## config.mk

```make
export PLATFORM = asap7
export DESIGN_NAME = seq_detector_param
export DESIGN_NICKNAME = d
export VERILOG_FILES = /design/src/rtl/seq_detector_param.sv
export SDC_FILE = /design/constraint.sdc
export NUM_CORES = 1
export LEC_CHECK = 0
export BUFFER_PORTS_ARGS = -buffer_cell BUFx2_ASAP7_75t_R
export CAP_MARGIN = 5
export CORE_MARGIN = 2
export CORE_UTILIZATION = 57
export CORNER = TC
export CTS_CLUSTER_SIZE = 10
export DETAILED_ROUTE_END_ITERATION = 10
export HOLD_SLACK_MARGIN = 3.0
export PLACE_DENSITY = 0.82
export SLEW_MARGIN = 20
export SYNTH_ARGS = -nofsm -noshare
export SYNTH_HDL_FRONTEND = slang
export SYNTH_SLANG_ARGS = --single-unit
export TNS_END_PERCENT = 50
```

## constraint.sdc

```tcl
# times in ps, capacitances in fF
create_clock -name clk -period 440 [get_ports clk]
set_clock_uncertainty 20 [all_clocks]
set_input_delay 44 -clock clk [delete_from_list [all_inputs] [get_ports clk]]
set_output_delay 44 -clock clk [all_outputs]
set_load 10 [all_outputs]
```

## src/rtl/seq_detector_param.sv

```systemverilog
// Run-time programmable serial pattern detector: qualified bit input, selectable
// overlap mode, registered match pulse and a saturating match counter.
module seq_detector_param #(
    parameter  int MAX_LEN = 8,
    parameter  int CNT_W   = 8,
    localparam int LW      = $clog2(MAX_LEN + 1)
) (
    input  logic               clk,
    input  logic               rst,
    input  logic               cfg_we,
    input  logic [MAX_LEN-1:0] cfg_pattern,
    input  logic [LW-1:0]      cfg_len,
    input  logic               cfg_overlap,
    input  logic               in_valid,
    input  logic               in_bit,
    input  logic               cnt_clr,
    output logic               match,
    output logic [CNT_W-1:0]   match_count,
    output logic [LW-1:0]      fill
);

    localparam logic [CNT_W-1:0] CNT_MAX = '1;

    logic [MAX_LEN-1:0] r_pat;
    logic [LW-1:0]      r_len;
    logic               r_ovl;
    logic [MAX_LEN-1:0] r_hist;
    logic [LW-1:0]      r_fill;
    logic               r_match;
    logic [CNT_W-1:0]   r_count;

    logic               w_accept;
    logic [MAX_LEN-1:0] w_hist_next;
    logic [MAX_LEN-1:0] w_mask;
    logic [LW-1:0]      w_fill_next;
    logic [LW-1:0]      w_len_clamped;
    logic               w_hit;

    // A config write owns the cycle, so any bit offered alongside it is dropped.
    assign w_accept    = in_valid && !cfg_we;
    assign w_hist_next = {r_hist[MAX_LEN-2:0], in_bit};

    always_comb begin
        w_mask = '0;
        for (int i = 0; i < MAX_LEN; i++) begin
            w_mask[i] = (i < int'(r_len));
        end
    end

    always_comb begin
        w_fill_next = (r_fill >= r_len) ? r_len : r_fill + LW'(1);
        w_hit       = w_accept && (w_fill_next >= r_len) &&
                      (((w_hist_next ^ r_pat) & w_mask) == '0);
    end

    always_comb begin
        w_len_clamped = cfg_len;
        if (cfg_len == '0) begin
            w_len_clamped = LW'(1);
        end else if (cfg_len > LW'(MAX_LEN)) begin
            w_len_clamped = LW'(MAX_LEN);
        end
    end

    always_ff @(posedge clk or posedge rst) begin
        if (rst) begin
            r_pat   <= MAX_LEN'(13);
            r_len   <= LW'(4);
            r_ovl   <= 1'b0;
            r_hist  <= '0;
            r_fill  <= '0;
            r_match <= 1'b0;
            r_count <= '0;
        end else begin
            if (cfg_we) begin
                r_pat   <= cfg_pattern;
                r_len   <= w_len_clamped;
                r_ovl   <= cfg_overlap;
                r_hist  <= '0;
                r_fill  <= '0;
                r_match <= 1'b0;
            end else if (w_accept) begin
                r_hist  <= w_hist_next;
                // Non-overlapping mode restarts the fill so the next hit needs len fresh bits.
                r_fill  <= (w_hit && !r_ovl) ? '0 : w_fill_next;
                r_match <= w_hit;
            end else begin
                r_match <= 1'b0;
            end

            if (cnt_clr) begin
                r_count <= '0;
            end else if (w_hit && (r_count != CNT_MAX)) begin
                r_count <= r_count + CNT_W'(1);
            end
        end
    end

    assign match       = r_match;
    assign match_count = r_count;
    assign fill        = r_fill;

endmodule

```

Yosys cells after proc, flatten, opt, wreduce, memory -nomap -nowiden:

Index checks and enable logic that the tools add are counted.

* equality and inequality tests: 1
* $add $sub $neg: 2
* reduce and logical (&&, ||, !) cells: 11
* $lt $le $gt $ge: 11
* bitwise gates (word level): 2
* multiplexer cells: 12

Operator list (number)
* 4-bit 2-to-1 mux: 6
* 3-bit by 4-bit < comparator with 1-bit output (first input constant): 4
* 8-bit 2-to-1 mux: 2
* 7-bit 2-to-1 mux: 2
* 8-bit by 1-bit adder with 8-bit output (second input constant): 1
* 8-bit bitwise AND: 1
* 4-bit greater-or-equal comparator: 2
* 8-bit logical NOT: 1
* 1-bit by 4-bit < comparator with 1-bit output (first input constant): 2
* 2-bit by 4-bit < comparator with 1-bit output (first input constant): 2
* 8-bit inequality test (second input constant): 1
* 8-bit bitwise XOR: 1
* 1-bit logical AND: 5
* 4-bit by 1-bit adder with 4-bit output (second input constant): 1
* 4-bit greater-than comparator (second input constant): 1
* 4-bit logical NOT: 1
* 2-bit nonzero test: 2
* 1-bit logical NOT: 2
* 1-bit 2-to-1 mux: 2

* input bits: 19
* logic and storage cells: 46
* output and inout port bits: 13
* bits in registers: 33

Longest topological paths before layout:

* depth in word-level cells: 9
* gate-level depth with buffers: 9
* gate-level depth less buffers: 8

Worst setup path before layout:

Ideal clock, no wire load.

* path kind: register to register
* start point: register r_count[0], in the netlist match_count[0]
* end point: register r_count[0], in the netlist match_count[0]
* arrival time: 300.5 ps
* cell stages (with the launch flop): 8
* setup slack: 99.4 ps
* buffers on the path: 0
* cell sequence: DFFASRHQNx1 -> OR4x1 -> OR2x2 -> OR3x1 -> NOR2x1 -> AO211x2 -> OA21x2 -> OA21x2

* cells in the longest elaborated chain, start to end: 3
* elaborated cells between the ends (all ways): 6

Ends and longest elaborated chain
* from (decl): RTL line 30 `logic [CNT_W-1:0] r_count;`
* from (signal assigned): RTL line 94 `r_count <= r_count + CNT_W'(1);`
* 8-bit by 1-bit adder with 8-bit output or 8-bit inequality test (tied branches): RTL line 94, 93
* 8-bit 2-to-1 mux or 1-bit logical AND (tied branches): RTL line 93 `end else if (w_hit && (r_count != CNT_MAX)) begin`
* 8-bit 2-to-1 mux or 2-bit nonzero test (tied branches)

Several ways; a longest one is shown, not always the timed one. The select of a mux whose other input is x is not followed.
A chain may end at the register's enable or synchronous reset.

Final worst setup path:

* start point: register r_fill[0], in the netlist fill[0]
* end point: register r_count[3], in the netlist match_count[3]

* cells in the longest elaborated chain, start to end: 7
* elaborated cells between the ends (all ways): 8

Ends and longest elaborated chain
* from (decl): RTL line 28 `logic [LW-1:0] r_fill;`
* from (signal assigned): RTL line 85 `r_fill <= (w_hit && !r_ovl) ? '0 : w_fill_next;`
* 4-bit by 1-bit adder with 4-bit output or 4-bit greater-or-equal comparator (tied branches): RTL line 51 `w_fill_next = (r_fill >= r_len) ? r_len : r_fill + LW'(1);`
* 4-bit 2-to-1 mux *: RTL line 51
* 4-bit greater-or-equal comparator *: RTL line 52 `w_hit = w_accept && (w_fill_next >= r_len) &&`
* 1-bit logical AND * (2 in series): RTL line 52
* 1-bit logical AND *: RTL line 93
* 2-bit nonzero test (no source line) *

Every way passes the cells marked *; elsewhere a longest branch is shown, timed or not.

==> results.sh <==
export IMPL_gp_congestion=0.536
export IMPL_irDropWorstVdd_mv=1.38
export IMPL_core_area_sq_um=46.7
export IMPL_hp_class="primary input to register"
export IMPL_finalSetupViolCount=0
export IMPL_regToRegStartpoint="fill[0]"
export IMPL_status="finished clean"
export IMPL_max_freq_ghz=2.78
export IMPL_fin_crit_sh=0.818
export IMPL_ctsHoldBuffers=16
export IMPL_layout_drive_gt1_share=0.407
export IMPL_yosys_area_top_type="DFFASRHQNx1"
export IMPL_grt_overflow_total=0
export IMPL_finalNetCount=292
export IMPL_rows=25
export IMPL_dieArea_sq_um=121
export IMPL_wl_m2_um=185
export IMPL_synth_most_common_cell="DFFASRHQNx1"
export IMPL_cts_tree="done"
export IMPL_critPathRequiredTime_ps=454
export IMPL_syn_avg_cell_area_sq_um=0.145
export IMPL_fp_dieW_um=11.0
export IMPL_post_dp_cell_area_sq_um=32.3
export IMPL_synthArstFlopShare=1.00
export IMPL_dp_hpwl_um=393
export IMPL_dr_pass1_iters=3
export IMPL_syn_area_sq_um=27.8
export IMPL_grt_pass1_wl_um=836
export IMPL_grt_max_degree=30
export IMPL_dr_wl_m3_um=258
export IMPL_reg2reg_slack_ps=80
export IMPL_grt_usage=0.0520
export IMPL_final_area_sq_um=34.2
export IMPL_cts_resized_gates=0
export IMPL_io_buffer_count=31
export IMPL_clkSinkCount=33
export IMPL_post_cts_repair_setup_buffers=0
export IMPL_syn2layout_area_growth_pct=23.0
export IMPL_via_per_inst=6.06
export IMPL_slew_headroom=0.533
export IMPL_synth_main_ff_cell="DFFASRHQNx1"
export IMPL_initial_core_util=0.597
export IMPL_yosysWarnings=1
export IMPL_n_antenna_cell=0
export IMPL_tightest_slew_ps=149
export IMPL_seq_area_frac_synth=0.449
export IMPL_clk_pin_slew_ps=31
export IMPL_synth_top_area_frac=0.449
export IMPL_wirelength_um=510
export IMPL_p_per_area_nw_per_um2=4970
export IMPL_drc=0
export IMPL_ys_top_cells_by_area="DFFASRHQNx1, OA21x2, NAND2x1"
export IMPL_vias=1956
export IMPL_synth_common_cells="DFFASRHQNx1, INVx1, NAND2x1"
export IMPL_drtAntennaViolNets=0
export IMPL_route_m4_wl_um=49
export IMPL_rsz0062_at_grt="no"
export IMPL_ys_types=31
export IMPL_ios=32
export IMPL_cap_violations=0
export IMPL_grt_pass1_vias=1841
export IMPL_wl_per_cell_um=1.58
export IMPL_leakage_uw=0.0228
export IMPL_drtIter0Drc=28
export IMPL_cts_buffers=5
export IMPL_setup_tns_ps=0
export IMPL_worstSetupEndpointType="register"
export IMPL_cp_arrival_ps=374
export IMPL_clockRootBuffer="BUFx2"
export IMPL_drv_slew=0
export IMPL_min_period_ps=360
export IMPL_synth_seq_cells=33
export IMPL_critical_path_class="register to register"
export IMPL_hold_start="cnt_clr"
export IMPL_cts_buffer_depth=2
export IMPL_startpoint="fill[0]"
export IMPL_crit_path_start_kind="register"
export IMPL_crit_fanout=10
export IMPL_clock_latency_ps=51
export IMPL_postSynthCellCount=192
export IMPL_die_h_um=11.0
export IMPL_hold_viol=0
export IMPL_cts_max_level=2
[path summary, 6_finish.rpt]
check / cells after the start / end
max: 6 / match_count[3]
min: 3 / match_count[6]
max reg2reg: 6 / match_count[3]
min reg2reg: 1 / match_count[6]
max in group asynchronous: 4 / match_count[7]
min in group asynchronous: 3 / r_pat[5]
[cell type report]
| cell class | count | area (sq um) |
|---|---|---|
| tie cells | 33 | 1.44 |
| clock buffers | 7 | 0.612 |
| well taps | 50 | 1.46 |
| multi-input cells | 121 | 13.2 |
| flip-flops and latches | 33 | 12.5 |
| fillers | 257 | 12.4 |
| repair buffers | 51 | 3.75 |
| inverters | 28 | 1.28 |
[cells in the final DEF, fill, tap and decap left out, types with 6 or more instances in the layout]
cell type,instances
NOR2x1,10
XNOR2x2,9
INVx1,26
OA21x2,18
OA211x2,11
NAND2x1,20
DFFASRHQNx1,33
OAI21x1,7
TIEHIx1,33
OR3x1,6
BUFx2,55
[critical path: stages (launching register included)]
cell         delay, ps
DFFASRHQNx1         92
OA211x2             54
AO221x1             32
AO22x2              42
AO211x2             43
OR4x1               44
NAND2x1             12
[state kept, by name (all words and copies together), names as in the netlist]
signal and flops:
r_hist 7, fill 4, r_pat 8, match_count 8
match 1, r_len 4, r_ovl 1
[per-stage QoR]
step                 util  instances  hold WS, ps  setup slack, ps  power [uW]
floorplan               -        224         18.6             99.4         114
global placement    0.693        298         45.6             89.7         119
detailed placement  0.693        298         46.8             84.3         119
CTS                 0.731        321         3.49             82.8         170
global route        0.734        323         3.61             74.7         175
finish              0.734        323         3.65             80.1         170
[per-layer routing]
| metal | GRT usage | part of all wire | vias to the layer above |
|---|---|---|---|
| M6 | 0 | 0 | 0 |
| M1 | - | - | 772 |
| M5 | 0.0179 | 0.033 | 0 |
| M3 | 0.104 | 0.51 | 103 |
| M2 | 0.106 | 0.36 | 1061 |
| M7 | 0 | 0 | - |
| M4 | 0.0256 | 0.096 | 20 |
[where the power goes]
group / switching (uW) / internal, uW
sequential: 7.41 / 66.5
combinational: 22.8 / 23.5
clock: 28.6 / 21.4
[cell families after synthesis]
| group | share of synthesized area |
|---|---|
| xor gates and xnor gates | 0.0634 |
| AOI/OAI and AO/OA | 0.240 |
| and+or+nand+nor | 0.171 |
| DFF | 0.449 |
| other | 0.00157 |
| buffers and inverters | 0.0754 |
No activity file was read; power rests on OpenSTA's default activity.
